### config.mk
export PLATFORM = asap7
export DESIGN_NAME = fifo_umbrales_flat
export DESIGN_NICKNAME = d
export VERILOG_FILES = /design/src/rtl/fifo_umbrales_if.sv /design/src/rtl/fifo_umbrales.sv /design/src/flat_wrapper.sv
export SDC_FILE = /design/constraint.sdc
export NUM_CORES = 1
export LEC_CHECK = 0
export BUFFER_PORTS_ARGS = -buffer_cell BUFx2_ASAP7_75t_R
export CAP_MARGIN = 20
export CORE_MARGIN = 1
export CORE_UTILIZATION = 54
export CORNER = BC
export CTS_BUF_LIST = BUFx2_ASAP7_75t_R
export CTS_CLUSTER_SIZE = 30
export DETAILED_ROUTE_END_ITERATION = 10
export GPL_TIMING_DRIVEN = 0
export PLACE_DENSITY = 0.75
export SYNTH_ARGS = -nofsm -noshare
export SYNTH_HDL_FRONTEND = slang
export SYNTH_SLANG_ARGS = --single-unit
### constraint.sdc
# times in ps, capacitances in fF
create_clock -name clk -period 410 [get_ports clk]
set_clock_uncertainty 10 [all_clocks]
set_input_delay 20.5 -clock clk [delete_from_list [all_inputs] [get_ports clk]]
set_output_delay 20.5 -clock clk [all_outputs]
set_load 1 [all_outputs]
### src/rtl/fifo_umbrales_if.sv
// FIFO bus for fifo_umbrales: write/read handshake, threshold loading and the
// occupancy/status flags. The master drives requests; the FIFO is the slave.
interface fifo_umbrales_if #(
  parameter int DATA_W = 6,
  parameter int ADDR_W = 3
);
  logic              push;
  logic [DATA_W-1:0] data_in;
  logic              pop;
  logic [DATA_W-1:0] data_out;
  logic              valid_out;
  logic              umbral_load;
  logic [2:0]        bajo;
  logic [2:0]        alto;
  logic              empty;
  logic              full;
  logic              almost_empty;
  logic              almost_full;
  logic [ADDR_W:0]   count;
  logic              error;

  modport master (
    output push, data_in, pop, umbral_load, bajo, alto,
    input  data_out, valid_out, empty, full, almost_empty, almost_full, count, error
  );

  modport slave (
    input  push, data_in, pop, umbral_load, bajo, alto,
    output data_out, valid_out, empty, full, almost_empty, almost_full, count, error
  );
endinterface

### src/rtl/fifo_umbrales.sv
// fifo_umbrales: 2**ADDR_W-entry circular FIFO with registered read data and
// programmable almost-empty / almost-full thresholds.
// Build option FIFO_ERROR_STICKY_EN: when defined, error latches on the first
// overflow/underflow until reset; otherwise it pulses for one cycle after each
// rejected operation.
module fifo_umbrales #(
  parameter int DATA_W = 6,
  parameter int ADDR_W = 3
) (
  input  logic clk,
  input  logic reset,
  fifo_umbrales_if.slave bus
);

  localparam int              DEPTH  = 2 ** ADDR_W;
  localparam logic [ADDR_W:0] C_FULL = (ADDR_W + 1)'(DEPTH);

  logic [DATA_W-1:0] r_mem [DEPTH];
  logic [ADDR_W-1:0] r_wr_ptr;
  logic [ADDR_W-1:0] r_rd_ptr;
  logic [ADDR_W:0]   r_count;
  logic [DATA_W-1:0] r_data_out;
  logic              r_valid_out;
  logic              r_error;
  logic [2:0]        r_bajo_q;
  logic [2:0]        r_alto_q;

  logic              w_empty;
  logic              w_full;
  logic              w_pop_ok;
  logic              w_push_ok;
  logic              w_err_evt;
  logic [ADDR_W:0]   w_alto_eff;

  // Status and acceptance decode from the registered occupancy.
  assign w_empty    = (r_count == '0);
  assign w_full     = (r_count == C_FULL);
  // A pop only succeeds on a non-empty FIFO, so push+pop on empty never
  // bypasses: the push is stored and the pop is flagged as an underflow.
  assign w_pop_ok   = bus.pop && !w_empty;
  // When full, a push is still taken if a pop frees the slot in the same cycle.
  assign w_push_ok  = bus.push && (!w_full || w_pop_ok);
  assign w_err_evt  = (bus.push && !w_push_ok) || (bus.pop && !w_pop_ok);
  // An almost-full threshold of 0 means "only when completely full".
  assign w_alto_eff = (r_alto_q == 3'd0) ? C_FULL : (ADDR_W + 1)'(r_alto_q);

  // Storage write; the slot at wr_ptr is overwritten on an accepted push.
  // NOTE: the memory has no reset on purpose -- stale contents are unreachable
  // once the pointers and count are cleared, and a reset here would stop the
  // array from mapping onto RAM.
  always_ff @(posedge clk) begin
    if (w_push_ok) begin
      r_mem[r_wr_ptr] <= bus.data_in;
    end
  end

  // Pointers, occupancy and registered read port.
  // NOTE: non-blocking assignments make a same-cycle push+pop on a full FIFO
  // read the old entry at rd_ptr before the push overwrites that slot.
  always_ff @(posedge clk) begin
    if (reset) begin
      r_wr_ptr    <= '0;
      r_rd_ptr    <= '0;
      r_count     <= '0;
      r_data_out  <= '0;
      r_valid_out <= 1'b0;
    end else begin
      r_valid_out <= w_pop_ok;
      if (w_push_ok) begin
        r_wr_ptr <= r_wr_ptr + ADDR_W'(1);
      end
      if (w_pop_ok) begin
        r_rd_ptr   <= r_rd_ptr + ADDR_W'(1);
        r_data_out <= r_mem[r_rd_ptr];
      end
      case ({w_push_ok, w_pop_ok})
        2'b10:   r_count <= r_count + (ADDR_W + 1)'(1);
        2'b01:   r_count <= r_count - (ADDR_W + 1)'(1);
        default: r_count <= r_count;
      endcase
    end
  end

  // Threshold registers, reloaded whenever umbral_load is high.
  always_ff @(posedge clk) begin
    if (reset) begin
      r_bajo_q <= '0;
      r_alto_q <= '0;
    end else if (bus.umbral_load) begin
      r_bajo_q <= bus.bajo;
      r_alto_q <= bus.alto;
    end
  end

  // Overflow/underflow flag: latched or one-cycle pulse depending on build.
  always_ff @(posedge clk) begin
    if (reset) begin
      r_error <= 1'b0;
    end else begin
`ifdef FIFO_ERROR_STICKY_EN
      r_error <= r_error | w_err_evt;
`else
      r_error <= w_err_evt;
`endif
    end
  end

  assign bus.data_out     = r_data_out;
  assign bus.valid_out    = r_valid_out;
  assign bus.count        = r_count;
  assign bus.empty        = w_empty;
  assign bus.full         = w_full;
  // Overlapping thresholds are legal; both flags may be high together.
  assign bus.almost_empty = (r_count <= (ADDR_W + 1)'(r_bajo_q));
  assign bus.almost_full  = (r_count >= w_alto_eff);
  assign bus.error        = r_error;

endmodule

### src/flat_wrapper.sv
// flat-port wrapper written by rule: the top's interface ports become plain ports
module fifo_umbrales_flat 
#(
  parameter int DATA_W = 6,
  parameter int ADDR_W = 3
)
  (clk, reset, bus_push, bus_data_in, bus_pop, bus_umbral_load, bus_bajo, bus_alto, bus_data_out, bus_valid_out, bus_empty, bus_full, bus_almost_empty, bus_almost_full, bus_count, bus_error);
  fifo_umbrales_if #(.DATA_W(DATA_W), .ADDR_W(ADDR_W)) bus_i ();
  input  logic clk;
  input  logic reset;
  input wire logic [$bits(bus_i.push)-1:0] bus_push;
  input wire logic [$bits(bus_i.data_in)-1:0] bus_data_in;
  input wire logic [$bits(bus_i.pop)-1:0] bus_pop;
  input wire logic [$bits(bus_i.umbral_load)-1:0] bus_umbral_load;
  input wire logic [$bits(bus_i.bajo)-1:0] bus_bajo;
  input wire logic [$bits(bus_i.alto)-1:0] bus_alto;
  output wire logic [$bits(bus_i.data_out)-1:0] bus_data_out;
  output wire logic [$bits(bus_i.valid_out)-1:0] bus_valid_out;
  output wire logic [$bits(bus_i.empty)-1:0] bus_empty;
  output wire logic [$bits(bus_i.full)-1:0] bus_full;
  output wire logic [$bits(bus_i.almost_empty)-1:0] bus_almost_empty;
  output wire logic [$bits(bus_i.almost_full)-1:0] bus_almost_full;
  output wire logic [$bits(bus_i.count)-1:0] bus_count;
  output wire logic [$bits(bus_i.error)-1:0] bus_error;
  assign bus_i.push = bus_push;
  assign bus_i.data_in = bus_data_in;
  assign bus_i.pop = bus_pop;
  assign bus_i.umbral_load = bus_umbral_load;
  assign bus_i.bajo = bus_bajo;
  assign bus_i.alto = bus_alto;
  assign bus_data_out = bus_i.data_out;
  assign bus_valid_out = bus_i.valid_out;
  assign bus_empty = bus_i.empty;
  assign bus_full = bus_i.full;
  assign bus_almost_empty = bus_i.almost_empty;
  assign bus_almost_full = bus_i.almost_full;
  assign bus_count = bus_i.count;
  assign bus_error = bus_i.error;
  fifo_umbrales #(.DATA_W(DATA_W), .ADDR_W(ADDR_W)) u_core (.clk(clk), .reset(reset), .bus(bus_i));
endmodule
======== After elaboration in Yosys (flattened, before gate mapping) ========
Memory sizes are Yosys's and may differ from the RTL's. A register that Yosys moved wholly into a read port is not among the register bits.
Index checks and enable logic that the tools add are counted.
operators by class
  reduce and logical (&&, ||, !) cells .... 13
  magnitude comparators ................... 2
  multiplexer cells ....................... 4
  add/sub/neg operators ................... 4
  equality and inequality tests ........... 3
operators with widths
  kind                                              count
  case mux 4 bit (2 select lines)                   1
  adder 3 x 1 -> 3 bit, second input constant       2
  adder 4 x 1 -> 4 bit, second input constant       1
  == test 4 bit, second input constant              1
  >= comparator 4 bit                               1
  <= comparator 4 x 3 -> 1 bit                      1
  logical AND 1 bit                                 4
  zero test 1 bit                                   4
  zero test 4 bit                                   1
  two-way mux 4 bit                                 1
  subtractor 4 x 1 -> 4 bit, second input constant  1
  zero test 3 bit                                   1
  == test 2 x 1 -> 1 bit, second input constant     1
  == test 2 bit, second input constant              1
  logical OR 1 bit                                  2
  two-way mux 1 bit                                 2
  nonzero test 2 bit                                1
storage, ports and cells
  output and inout bits ................... 16
  memories kept ........................... 1
  word-level logic and storage cells ...... 34
  register bits after elaboration ......... 18
  bits in writable memories ............... 48
memories
  memory        words  bits a word  rd ports  clocked after memory_dff  write ports  line                 text
  u_core.r_mem  8      6            1         1                         1            fifo_umbrales.sv:18  logic [DATA_W-1:0] r_mem [DEPTH];

======== Depth between registers and ports, before layout ========
Gate-level depths: netlist (run 1).
  depth in word-level cells ............... 8
  depth in mapped cells ................... 8

======== Worst setup path after synthesis (run 1) ========
Ideal clock, no wire load.
  kind .................................... register to register
  from .................................... register u_core.r_count[1], in the netlist u_core.bus.count[1]
  to ...................................... register u_core.r_count[2], in the netlist u_core.bus.count[2]
  arrival time ............................ 171.9 ps
  cell stages (with the launch flop) ...... 9
  setup time .............................. 15.1 ps
  path buffers ............................ 2
  path slack .............................. 213.0 ps
  cells stage by stage .................... DFFHQNx1 -> BUFx4f -> NAND3x2 -> OA211x2 -> BUFx6f -> FAx1 -> AND2x2 -> AO22x1 -> AO21x1
on the way
  cells in the longest elaborated chain, start to end .. 7
  elaborated cells on any way between the ends .. 13
  those cells by class .................... 2 x add/sub; 3 x eq/ne; 1 x mux; 7 x reduce/logical
RTL lines
  element                                                                line                 text
  start, declared                                                        fifo_umbrales.sv:21  logic [ADDR_W:0] r_count;
  start signal, assigned                                                 fifo_umbrales.sv:77  2'b10: r_count <= r_count + (ADDR_W + 1)'(1);
  start signal, assigned                                                 fifo_umbrales.sv:78  2'b01: r_count <= r_count - (ADDR_W + 1)'(1);
  start signal, assigned                                                 fifo_umbrales.sv:79  default: r_count <= r_count;
  zero test 4 bit                                                        fifo_umbrales.sv:36  assign w_empty = (r_count == '0);
  zero test 1 bit                                                        fifo_umbrales.sv:40  assign w_pop_ok = bus.pop && !w_empty;
  logical AND 1 bit                                                      fifo_umbrales.sv:40
  logical OR 1 bit                                                       fifo_umbrales.sv:42  assign w_push_ok = bus.push && (!w_full || w_pop_ok);
  logical AND 1 bit                                                      fifo_umbrales.sv:42
  == test 2 x 1 -> 1 bit or == test 2 bit (tied branches)                fifo_umbrales.sv:76  case ({w_push_ok, w_pop_ok})
  case mux 4 bit (2 select lines) or nonzero test 2 bit (tied branches)  --
Parallel ways exist; a longest one is shown, timed or not.
A chain may end at the register's enable or synchronous reset.

======== Final worst setup path (run 1) ========
  from .................................... register u_core.r_count[1], in the netlist u_core.bus.count[1]
  to ...................................... output bus_almost_empty
on the way
  cells in the longest elaborated chain, start to end .. 1
RTL lines
  element                       line                  text
  <= comparator 4 x 3 -> 1 bit  fifo_umbrales.sv:114  assign bus.almost_empty = (r_count <= (ADDR_W + 1)'(r_bajo_q));
  end, declared                 flat_wrapper.sv:21    output wire logic [$bits(bus_i.almost_empty)-1:0] bus_almost_empty;
No other way between the ends.

==> results of run 1 <==
flip-flops by register name (all words and copies together), names as in the netlist:
signal	count
u_core.r_bajo_q	3
u_core.r_wr_ptr	3
u_core.bus.data_out	6
u_core.r_mem	48
u_core.r_rd_ptr	3
u_core.bus.valid_out	1
u_core.bus.error	1
u_core.r_alto_q	3
u_core.bus.count	4
timing repair:
item	4_1_cts	5_1_grt
hold buffers	27	1
hold endpoints to repair	64	1
endpoints found under the setup margin	0	0
layout make-up:
cell class                      instances  area, um^2
Fill cell                             517        35.3
Clock inverter                          7       0.496
Inverter                               65        2.87
Clock buffer                            9       0.656
Tap cell                               72        2.10
Sequential cell                        72        21.0
Buffer                                 29        3.16
Multi-Input combinational cell        253        25.2
Timing Repair Buffer                   59        4.30
routing by layer:
metal	up-vias	track usage (%)	part of all wire (%)
M7	-	0	0
M6	0	0	0
M5	0	3.10	3.0
M4	32	2.44	10
M3	220	17.8	45
M2	2011	23.4	41
M1	1552	-	-
tightest hold or removal path, stage by stage:
cell and delay [ps]:
BUFx3 15, AND3x1 14, AO21x1 12, AND3x1 12
path summary, 6_finish.rpt:
path                            slack (ps)                           startpoint                                   to  depth (start not counted)
worst max register to register         207     u_core.bus.count[1]$_SDFFE_PP0P_     u_core.bus.count[2]$_SDFFE_PP0P_                          8
worst max-delay path                   176     u_core.bus.count[1]$_SDFFE_PP0P_                     bus_almost_empty                          6
worst min-delay path                     2                             bus_push          u_core.bus.error$_SDFF_PP0_                          4
worst min register to register          34  u_core.bus.data_out[5]$_SDFFE_PP0P_  u_core.bus.data_out[5]$_SDFFE_PP0P_                          2
cells in the mapped netlist, drive strengths merged, types with 3 or more instances:
cell type,instances,share of area (%)
AND2,7,1.2
AND3,49,8.2
AND4,3,0.59
AO21,52,9.2
AO22,3,0.75
AO32,6,1.3
AOI21,3,0.67
BUF,29,6.1
DFFHQN,72,40
INV,65,5.5
NAND2,40,6.9
NOR2,14,2.3
OA21,5,0.98
OA211,36,8.0
OAI21,4,0.89
OR2,5,1.0
OR3,16,2.7
per-stage QoR:
stage | total power (W) | setup WS [ps] | area (um^2) | hold WS [ps]
finish | 0.000882 | 176 | 59.7 | 2.18
global route | 0.000913 | 165 | 59.7 | 0.295
CTS | 0.000883 | 175 | 59.7 | 0.775
detailed placement | 0.000749 | 205 | 56.5 | 32.8
global placement | 0.000745 | 206 | 56.5 | 32.6
floorplan | 0.000691 | 213 | 52.2 | 14.1
power by group:
part / switching, W / leakage, nW / internal [W]
registers: 0.0000256 / 11.6 / 0.000352
clock network: 0.0000999 / 0.718 / 0.0000376
logic: 0.000179 / 26.8 / 0.000189
cells by family after synthesis:
logic type / Yosys count
fa+ha+maj: 1
compound gates: 112
flops: 72
xor+xnor: 2
simple gates: 138
buf+inv: 94
==> flow_summary.rst, run 1 <==
.. list-table::
   :header-rows: 1

   * - Metric
     - Value
   * - Gp weighted congestion
     - between 0.5 and 0.6
   * - Arithmetic-cell share of the synthesized area counting full adders, half adders and majority gates
     - 0.391%
   * - Nature of the critical path endpoint
     - output pin
   * - Unrepaired setup endpoints after global routing
     - false
   * - Number of resized instances in the post-cts repair step
     - 0
   * - Critical path's slowest cell
     - DFFHQNx1
   * - Level count of the clock H-tree
     - 3
   * - Global route total overflow
     - 0
   * - P per Cell Area
     - roughly 15000 nW/um^2
   * - Non-filler instance count after layout
     - roughly 570
   * - Kind of start point of the critical path
     - flip-flop
   * - Post-synthesis register bit count
     - slightly above 70
   * - X dimension of the die
     - 11.8 um
   * - Clock-pin slew on the worst setup and hold paths
     - approximately 28 ps
   * - Count of different cell masters after synthesis
     - 35
   * - Final nets
     - 507
   * - Clock root buffer
     - BUFx2
   * - Layout overhead on the synthesized area
     - 14.5%
   * - Drt wl/cell
     - about 1.8 um
   * - Clock tree from TritonCTS
     - done
   * - Most frequent standard cell in the layout excluding fill and tap cells
     - BUFx2
   * - Clk Latency, worst-skew pair
     - 47 ps
   * - Dominant register cell in the synthesized netlist
     - DFFHQNx1
   * - Number of buffers added by the clock tree synthesis step
     - 9
   * - Ys Warns
     - 1
   * - Total routing usage reported by global routing
     - 9.51%
   * - Core ar.
     - 95.0 um^2
   * - Die Y
     - roughly 12 um
   * - Top library cells by usage in the layout, fill and taps aside
     - 77 x BUFx2, 72 x DFFHQNx1, 63 x INVx1
   * - Worst Path Max Fanout
     - 8
   * - Total routed wire length on the M2 layer
     - about 420 um
   * - Number of max-cap violations
     - 0
   * - Number of placement rows
     - 36
   * - Total nets after synthesis
     - between 400 and 500
   * - Die Area
     - 140 um^2
   * - ANT cells
     - 0
   * - Number of iterations in the first detailed-routing pass
     - 4
   * - Vias in the first global route
     - about 3.5k
   * - M3 wire length
     - approximately 470 um
   * - Worst EP arrival
     - approximately 200 ps
   * - Share of synthesized flip-flops with an asynchronous set or reset
     - 0%
   * - Antenna violation net count after detailed routing
     - 0
   * - Number of DRC markers in iteration 0
     - 121
   * - Crit path largest cell delay
     - ~41 ps
   * - Effective utilization at floorplan
     - a little over half
   * - Xor-xnor portion of the synthesized cell area
     - 0.643%
   * - HPWL Detailed
     - approximately 740 um
   * - Syn avg cell area
     - about 0.12 um^2
   * - Placed insts
     - roughly 520
   * - Setup TNS
     - 0 ps
   * - Share of the synthesized area in compound gates (AO/OA/AOI/OAI)
     - between 20% and 30%
   * - Boundary pin count
     - 33
   * - DRC
     - 0
   * - Path class of the lowest-slack min-delay path
     - primary input to flip-flop
   * - Top delay family on crit path
     - buffers and inverters
   * - Area of the mapped netlist
     - approximately 52 um^2
   * - Cell occurring most often along the worst timing path
     - AO22x1
   * - Worst slew margin relative to its limit
     - around 85%
   * - Final max-slew violation count
     - 0
   * - Share of the core filled with cells
     - about 63%
   * - Ratio of cells with drive above 1 in the final layout
     - between 30% and 40%
   * - Cells along the critical path
     - BUFx4f > INVx1 > AO22x1 > AO22x1 > AOI21x1 > BUFx2
   * - Number of input and output port buffers inserted
     - 31
   * - Post-CTS Setup Inserts
     - 0
   * - Pin count of the biggest net entering global routing
     - 13
   * - Class of the most critical setup path
     - flip-flop to output pin
   * - Lkg Pwr
     - approximately 39 nW
   * - Slew @ Worst Pin
     - around 48 ps
   * - Share of the clock period used by the worst path
     - a little under three fifths
   * - Clk sink count
     - slightly above 70
   * - Fraction of the mapped netlist area in simple logic gates
     - between 20 and 25%
   * - Register area share after synthesis
     - about two fifths
   * - Combinational family with the most area after synthesis
     - simple AND/OR/NAND/NOR gates
   * - Number of instances in the synthesized netlist
     - around 420
   * - Final period demand of the worst path
     - around 230 ps
   * - Status
     - finished, final reports clean
   * - Buffers from clock root to sink, at most
     - 2
   * - Via count
     - approximately 3.8k
   * - First-pass GRT wire length
     - roughly 1700 um
   * - Number of endpoints with negative hold slack in the final report
     - 0
   * - Total detailed-routing wirelength
     - approximately 1000 um
   * - Average vias per placed instance
     - between 6 and 7
   * - Maximum VDD drop
     - between 0.005 and 0.006 V
   * - M4 wire len
     - ~100 um
   * - Final setup viols
     - 0
   * - Maximum clock frequency
     - between 4000 and 5000 MHz
   * - Data required time of the worst path
     - 380 ps
   * - CP Buf/Inv Count
     - 3
No activity file was read; power rests on OpenSTA's default activity.
==> run 2, diff against run 1 <==
clock period = 220 ps   (was 410 ps; I/O delays follow)
==> flow_summary.rst, run 2 (same netlist as run 1, synthesis figures left out) <==
.. list-table::
   :header-rows: 1

   * - Metric
     - Value
   * - Status
     - finished, final reports clean
   * - Total detailed-routing wirelength
     - 1030 um
   * - Top delay family on crit path
     - compound AO/OA/AOI/OAI gates
   * - Clk Latency, worst-skew pair
     - about 47 ps
   * - Average vias per placed instance
     - 6.76
   * - Path class of the lowest-slack min-delay path
     - primary input to flip-flop
   * - Maximum VDD drop
     - 0.0102 V
   * - Clock tree from TritonCTS
     - done
   * - Number of DRC markers in iteration 0
     - around 120
   * - Vias in the first global route
     - approximately 3.5k
   * - Number of buffers added by the clock tree synthesis step
     - 9
   * - HPWL Detailed
     - 736 um
   * - Post-CTS Setup Inserts
     - 0
   * - Class of the most critical setup path
     - flip-flop to output pin
   * - Data required time of the worst path
     - just under 200 ps
   * - Final period demand of the worst path
     - 209 ps
   * - FF+latch area
     - roughly 21 um^2
   * - Boundary pin count
     - 33
   * - First-pass GRT wire length
     - 1680 um
   * - Total power of the final layout
     - approximately 0.0017 W
   * - Slew @ Worst Pin
     - 46.8 ps
   * - Number of placement rows
     - 36
   * - Level count of the clock H-tree
     - 3
   * - ANT cells
     - 0
   * - Top library cells by usage in the layout, fill and taps aside
     - 91 x BUFx2, 72 x DFFHQNx1, 61 x INVx1
   * - Nature of the critical path endpoint
     - output pin
   * - Final nets
     - around 520
   * - Top register by number of flip-flops
     - u_core.r_mem
   * - Share of the clock period used by the worst path
     - 94.8%
   * - Critical path's slowest cell
     - DFFHQNx1
   * - P_int
     - 0.00109 W
   * - Maximum clock frequency
     - around 4800 MHz
   * - Flip-flop count of the largest register, all copies and words added
     - 48
   * - Ratio of cells with drive above 1 in the final layout
     - between 30% and 40%
   * - Combinational power share
     - between 40 and 50%
   * - Share of total power in the clock network
     - approximately 16%
   * - Final max-slew violation count
     - 0
   * - Clock-pin slew on the worst setup and hold paths
     - about 28 ps
   * - Area of the multi-input gates
     - between 20 and 30 um^2
   * - Lkg Pwr
     - 39.8 nW
   * - P per Cell Area
     - roughly 27000 nW/um^2
   * - Clock root buffer
     - BUFx2
   * - Effective utilization at floorplan
     - a little over half
   * - Cell occurring most often along the worst timing path
     - AO22x1
   * - Number of max-cap violations
     - 0
   * - DRC
     - 0
   * - Setup TNS
     - 0 ps
   * - Total routing usage reported by global routing
     - 9.56%
   * - Unrepaired setup endpoints after global routing
     - false
   * - Gp weighted congestion
     - ~0.56
   * - Most frequent standard cell in the layout excluding fill and tap cells
     - BUFx2
   * - Worst slew margin relative to its limit
     - 85.4%
   * - Worst hold slack
     - roughly 3.4 ps
   * - M3 wire length
     - ~460 um
   * - Worst reg-to-reg setup slack
     - roughly 17 ps
   * - Number of input and output port buffers inserted
     - 31
   * - Worst EP arrival
     - about 190 ps
   * - Via count
     - between 3k and 4k
   * - Layout overhead on the synthesized area
     - 16.5%
   * - Switching pwr
     - roughly 0.00057 W
   * - Share of power burned in registers
     - 42.3%
   * - Number of iterations in the first detailed-routing pass
     - 3
   * - Number of endpoints with negative hold slack in the final report
     - 0
   * - Worst Path Max Fanout
     - 10
   * - Die Area
     - 140 um^2
   * - Global route total overflow
     - 0
   * - M4 wire len
     - around 120 um
   * - Die Y
     - ~12 um
   * - Crit path largest cell delay
     - 42 ps
   * - Share of the core filled with cells
     - a little under two thirds
   * - Total routed wire length on the M2 layer
     - roughly 420 um
   * - Cells along the critical path
     - BUFx6f > INVx2 > AO22x1 > AO22x1 > AOI21x1 > BUFx2
   * - Final setup viols
     - 0
   * - Clk sink count
     - 72
   * - Switching fraction of total power
     - 34.5%
   * - Buffers from clock root to sink, at most
     - 2
   * - # fillers
     - roughly 500
   * - Core ar.
     - between 90 and 100 um^2
   * - Pin count of the biggest net entering global routing
     - 13
   * - X dimension of the die
     - 11.8 um
   * - Kind of start point of the critical path
     - flip-flop
   * - Antenna violation net count after detailed routing
     - 0
   * - CP Buf/Inv Count
     - 3
   * - Drt wl/cell
     - around 1.8 um
==> run 2: final timing paths <==
check                                                    startpoint                                  end  depth (start not counted)
worst max-delay path               u_core.bus.count[0]$_SDFFE_PP0P_                     bus_almost_empty                          6
worst min-delay path                                bus_umbral_load      u_core.r_alto_q[1]$_SDFFE_PP0P_                          5
worst max register to register     u_core.bus.count[1]$_SDFFE_PP0P_     u_core.bus.count[2]$_SDFFE_PP0P_                          8
worst min register to register  u_core.bus.data_out[5]$_SDFFE_PP0P_  u_core.bus.data_out[5]$_SDFFE_PP0P_                          2
==> run 2: final cells by class <==
type | count | share of cell area [%]
multi-input cells | 253 | 41.4
plain buffers | 29 | 5.20
flip-flops and latches | 72 | 34.5
well taps | 72 | 3.45
repair buffers | 73 | 8.75
clock buffers | 9 | 1.08
inverters | 65 | 4.80
clock inverters | 7 | 0.815
==> run 2: repair_timing <==
action | in CTS | in global routing
cloned | 0 | 0
resized for setup | 1 | 2
hold buffers | 42 | 0
hold endpoints to repair | 68 | 0
setup endpoints to repair | 1 | 1
==> run 2: worst register-to-register path: stages, from the launching register on <==
cell and delay (ps):
DFFHQNx1 41, BUFx4f 19, NAND3x2 18, OA211x2 27, BUFx6f 14, FAx1 18
AND2x2 21, AO22x1 17, AO21x1 13
==> run 2: power groups by stage <==
stage	clock, W	sequential [W]	combinational [W]
2_1_floorplan	0	0.000719	0.000568
3_3_place_gp	0	0.000724	0.000665
3_5_place_dp	0	0.000724	0.000673
4_1_cts	0.000258	0.000703	0.000699
5_1_grt	0.000274	0.000708	0.000735
6_report	0.000257	0.000703	0.000701
==> run 2: per-layer routing <==
layer,part of all wire (%),vias to the layer above,global-route usage [%]
M1,-,1580,-
M2,41,2047,24.0
M3,44,259,17.5
M4,11,32,2.41
M5,3.3,0,3.10
M6,0,0,0
M7,0,-,0
==> run 2: stage by stage <==
| stage | cell area (um^2) | worst slack, ps | cells |
|---|---|---|---|
| final | 60.8 | 11.5 | 580 |
| after global routing | 60.8 | 2.33 | 580 |
| after CTS | 60.8 | 1.74 | 580 |
| after detailed placement | 56.5 | 15.2 | 522 |
| after global placement | 56.5 | 16.3 | 522 |
| after floorplan | 52.2 | 23.0 | 419 |
==> run 3, diff against run 2 <==
ABC_AREA = 1   (was not set)
CELL_PAD_IN_SITES_DETAIL_PLACEMENT = 0   (was not set)
CELL_PAD_IN_SITES_GLOBAL_PLACEMENT = 1   (was not set)
CORE_UTILIZATION = 49   (was 54)
PLACE_DENSITY = not set   (was 0.75)
PLACE_DENSITY_LB_ADDON = 0.1   (was not set)
==> flow_summary.rst, run 3 <==
.. list-table::
   :header-rows: 1

   * - Metric
     - Value
   * - Share of synthesized flip-flops with an asynchronous set or reset
     - 0%
   * - Final max-slew violation count
     - 0
   * - Combinational family with the most area after synthesis
     - compound AO/OA/AOI/OAI gates
   * - Total nets after synthesis
     - roughly 400
   * - Clk Latency, worst-skew pair
     - 47 ps
   * - Status
     - finished, final reports clean
   * - Share of the clock period used by the worst path
     - between 90% and 100%
   * - Non-filler instance count after layout
     - about 570
   * - Hold Path Depth
     - 7
   * - Xor-xnor portion of the synthesized cell area
     - less than 1%
   * - Arithmetic-cell share of the synthesized area counting full adders, half adders and majority gates
     - 0.405%
   * - Number of iterations in the first detailed-routing pass
     - 3
   * - Ranking of synthesized cells by instance count
     - 76 x AO21x1, 72 x DFFHQNx1, 48 x OAI21x1
   * - Slew @ Worst Pin
     - roughly 63 ps
   * - Level count of the clock H-tree
     - 3
   * - Syn avg cell area
     - approximately 0.13 um^2
   * - Final nets
     - ~510
   * - Worst slew margin relative to its limit
     - about four fifths
   * - Total power of the final layout
     - around 0.0017 W
   * - Flip-flop count of the largest register, all copies and words added
     - 48
   * - Path class of the lowest-slack min-delay path
     - primary input to flip-flop
   * - FF+latch area
     - approximately 21 um^2
   * - Antenna violation net count after detailed routing
     - 0
   * - Register area share after synthesis
     - between 40% and 50%
   * - Core ar.
     - 101 um^2
   * - Vias in the first global route
     - ~3.4k
   * - Data required time of the worst path
     - ~250 ps
   * - Unrepaired setup endpoints after global routing
     - true
   * - Hold Path Sink
     - u_core.bus.count[3]$_SDFFE_PP0P_
   * - X dimension of the die
     - between 10 and 15 um
   * - Cell with the most instances after synthesis
     - AO21x1
   * - First-pass GRT wire length
     - roughly 1600 um
   * - Lkg Pwr
     - about 37 nW
   * - HPWL Detailed
     - around 700 um
   * - Worst EP arrival
     - between 200 and 250 ps
   * - Global route total overflow
     - 0
   * - Maximum clock frequency
     - between 4000 and 5000 MHz
   * - Clock tree from TritonCTS
     - done
   * - Average vias per placed instance
     - 6.40
   * - Hold wc startpoint
     - bus_push
   * - P per Cell Area
     - ~28000 nW/um^2
   * - Number of instances in the synthesized netlist
     - approximately 380
   * - Placed insts
     - just under 500
   * - Drt wl/cell
     - 1.69 um
   * - Count of different cell masters after synthesis
     - 27
   * - Most frequent standard cell in the layout excluding fill and tap cells
     - BUFx2
   * - Maximum VDD drop
     - around 0.0087 V
   * - Ratio of cells with drive above 1 in the final layout
     - between 30% and 40%
   * - Worst reg-to-reg setup slack
     - roughly 5.9 ps
   * - Layout overhead on the synthesized area
     - 20.9%
   * - Nature of the critical path endpoint
     - flip-flop
   * - Boundary pin count
     - 33
   * - Via count
     - 3636
   * - Gp weighted congestion
     - 0.524
   * - Share of the synthesized area in compound gates (AO/OA/AOI/OAI)
     - 33.8%
   * - Ys Warns
     - 1
   * - Kind of start point of the critical path
     - flip-flop
   * - Class of the most critical setup path
     - flip-flop to flip-flop
   * - Total routing usage reported by global routing
     - ~8.3%
   * - # fillers
     - around 560
   * - Buffers from clock root to sink, at most
     - 2
   * - Number of DRC markers in iteration 0
     - 50
   * - Dominant register cell in the synthesized netlist
     - DFFHQNx1
   * - Die Y
     - about 12 um
   * - Fraction of the mapped netlist area in simple logic gates
     - approximately 16%
   * - Proportion of netlist area held by the largest area contributor
     - 41.6%
   * - Clock-pin slew on the worst setup and hold paths
     - 27 ps
   * - Top library cells by usage in the layout, fill and taps aside
     - 106 x BUFx2, 76 x AO21x1, 69 x DFFHQNx1
   * - Yosys top cell by area
     - DFFHQNx1
   * - Area of the multi-input gates
     - between 20 and 30 um^2
   * - Final setup viols
     - 0
   * - Effective utilization at floorplan
     - about half
   * - Pin count of the biggest net entering global routing
     - 13
   * - Clk sink count
     - about 70
   * - DRC
     - 0
   * - Post-synthesis register bit count
     - 72
   * - Final period demand of the worst path
     - roughly 210 ps
   * - ANT cells
     - 0
   * - Number of buffers added by the clock tree synthesis step
     - 9
   * - Number of max-cap violations
     - 0
   * - Leading cell types by total area after synthesis
     - DFFHQNx1 42%, AO21x1 13%, OAI21x1 11%, NAND2x1 6.6%, OA21x2 5.5%
   * - Startpoint of the lowest-slack register-to-register path
     - u_core.bus.count[0]$_SDFFE_PP0P_
   * - Worst reg-to-reg path cell count
     - 8
   * - Number of endpoints with negative hold slack in the final report
     - 0
   * - Die Area
     - 147 um^2
   * - Worst Path Max Fanout
     - 10
   * - Worst R2R End
     - u_core.r_mem[7][5]$_DFFE_PP_
   * - Clock root buffer
     - BUFx2
   * - Number of placement rows
     - 37
   * - Top register by number of flip-flops
     - u_core.r_mem
   * - Area of the mapped netlist
     - 50.4 um^2
   * - Number of input and output port buffers inserted
     - 30
   * - Total detailed-routing wirelength
     - a little under 1000 um
   * - Worst hold slack
     - ~1.3 ps
run 3: cell types whose count changed after synthesis, moves of 6 or more:
cell     before  now
OAI21x1       4   48
AO21x1       34   76
AND3x1       48   13
OA211x2      36    2
INVx1        63   34
OA21x2        5   27
AO21x2       18    2
OR3x1        16    0
AOI21x1       3   10
AO32x1        6    0
BUFx3         8    2
NOR2x1       14   20
run 3: cell type report:
| type | instances | area share (%) |
|---|---|---|
| multi-input combinational | 259 | 42.8 |
| sequential | 72 | 34.5 |
| timing repair buffer | 94 | 11.6 |
| tap | 74 | 3.54 |
| buffer | 18 | 2.89 |
| inverter | 35 | 2.78 |
| clock buffer | 10 | 1.20 |
| clock inverter | 6 | 0.694 |
run 3: per-stage QoR:
stage	TNS, ps	util (%)	instance area, um^2	worst slack [ps]
after CTS	-6.57	59.9	60.4	-6.57
after detailed placement	-189	54.4	54.9	-13.1
after floorplan	-0.910	-	50.5	-0.910
final	0	60.4	60.9	5.90
after global routing	-7.71	60.4	60.9	-1.39
after global placement	-123	54.4	54.9	-10.4
run 3: how the worst max path moves through the flow:
stage                                     start                          endpoint  depth (start not counted)
2_1_floorplan  u_core.bus.count[2]$_SDFFE_PP0P_  u_core.bus.count[2]$_SDFFE_PP0P_                          7
3_3_place_gp   u_core.bus.count[2]$_SDFFE_PP0P_  u_core.bus.count[2]$_SDFFE_PP0P_                          7
3_5_place_dp   u_core.bus.count[2]$_SDFFE_PP0P_  u_core.bus.count[2]$_SDFFE_PP0P_                          7
4_1_cts        u_core.bus.count[1]$_SDFFE_PP0P_  u_core.bus.count[2]$_SDFFE_PP0P_                          7
5_1_grt        u_core.bus.count[0]$_SDFFE_PP0P_      u_core.r_mem[7][3]$_DFFE_PP_                          8
6_report       u_core.bus.count[0]$_SDFFE_PP0P_      u_core.r_mem[7][5]$_DFFE_PP_                          8
run 3: critical path, stage by stage (launching register included):
cell and delay, ps:
DFFHQNx2 48, BUFx6f 18, INVx11 8, NOR3x2 14, AOI21x1 28, NAND2x1 25, BUFx6f 23, NAND2x1 9
OA21x2 16
run 3: cell families (layout without fill, tap and decap cells):
logic type | after synthesis | after routing
AO/OA/AOI/OAI | 168 | 168
buffers and inverters | 53 | 163
XOR/XNOR | 3 | 3
flip-flops | 72 | 72
AND/OR/NAND/NOR | 87 | 87
adder cells (fa/ha/maj) | 1 | 1
run 3: power by group:
part | total (W) | internal (W) | switching (W)
combinational | 0.000721 | 0.000351 | 0.000371
clock | 0.000258 | 0.0000733 | 0.000185
sequential | 0.000742 | 0.000676 | 0.0000663
run 3: layer usage:
layer / routed length [um] / vias to the layer above / GRT usage (%)
M3: 466 / 146 / 16.2
M7: 0 / - / 0
M2: 412 / 1963 / 19.6
M6: 0 / 0 / 0
M4: 59 / 30 / 2.10
M5: 24 / 0 / 2.61
M1: - / 1497 / -
run 3: timing repair:
| action | 4_1_cts | 5_1_grt |
|---|---|---|
| endpoints found under the setup margin | 33 | 42 |
| pin swaps | 4 | 5 |
| resized for setup | 3 | 0 |
| hold buffers | 55 | 0 |
| hold endpoints to repair | 71 | 0 |
| setup buffers | 3 | 6 |
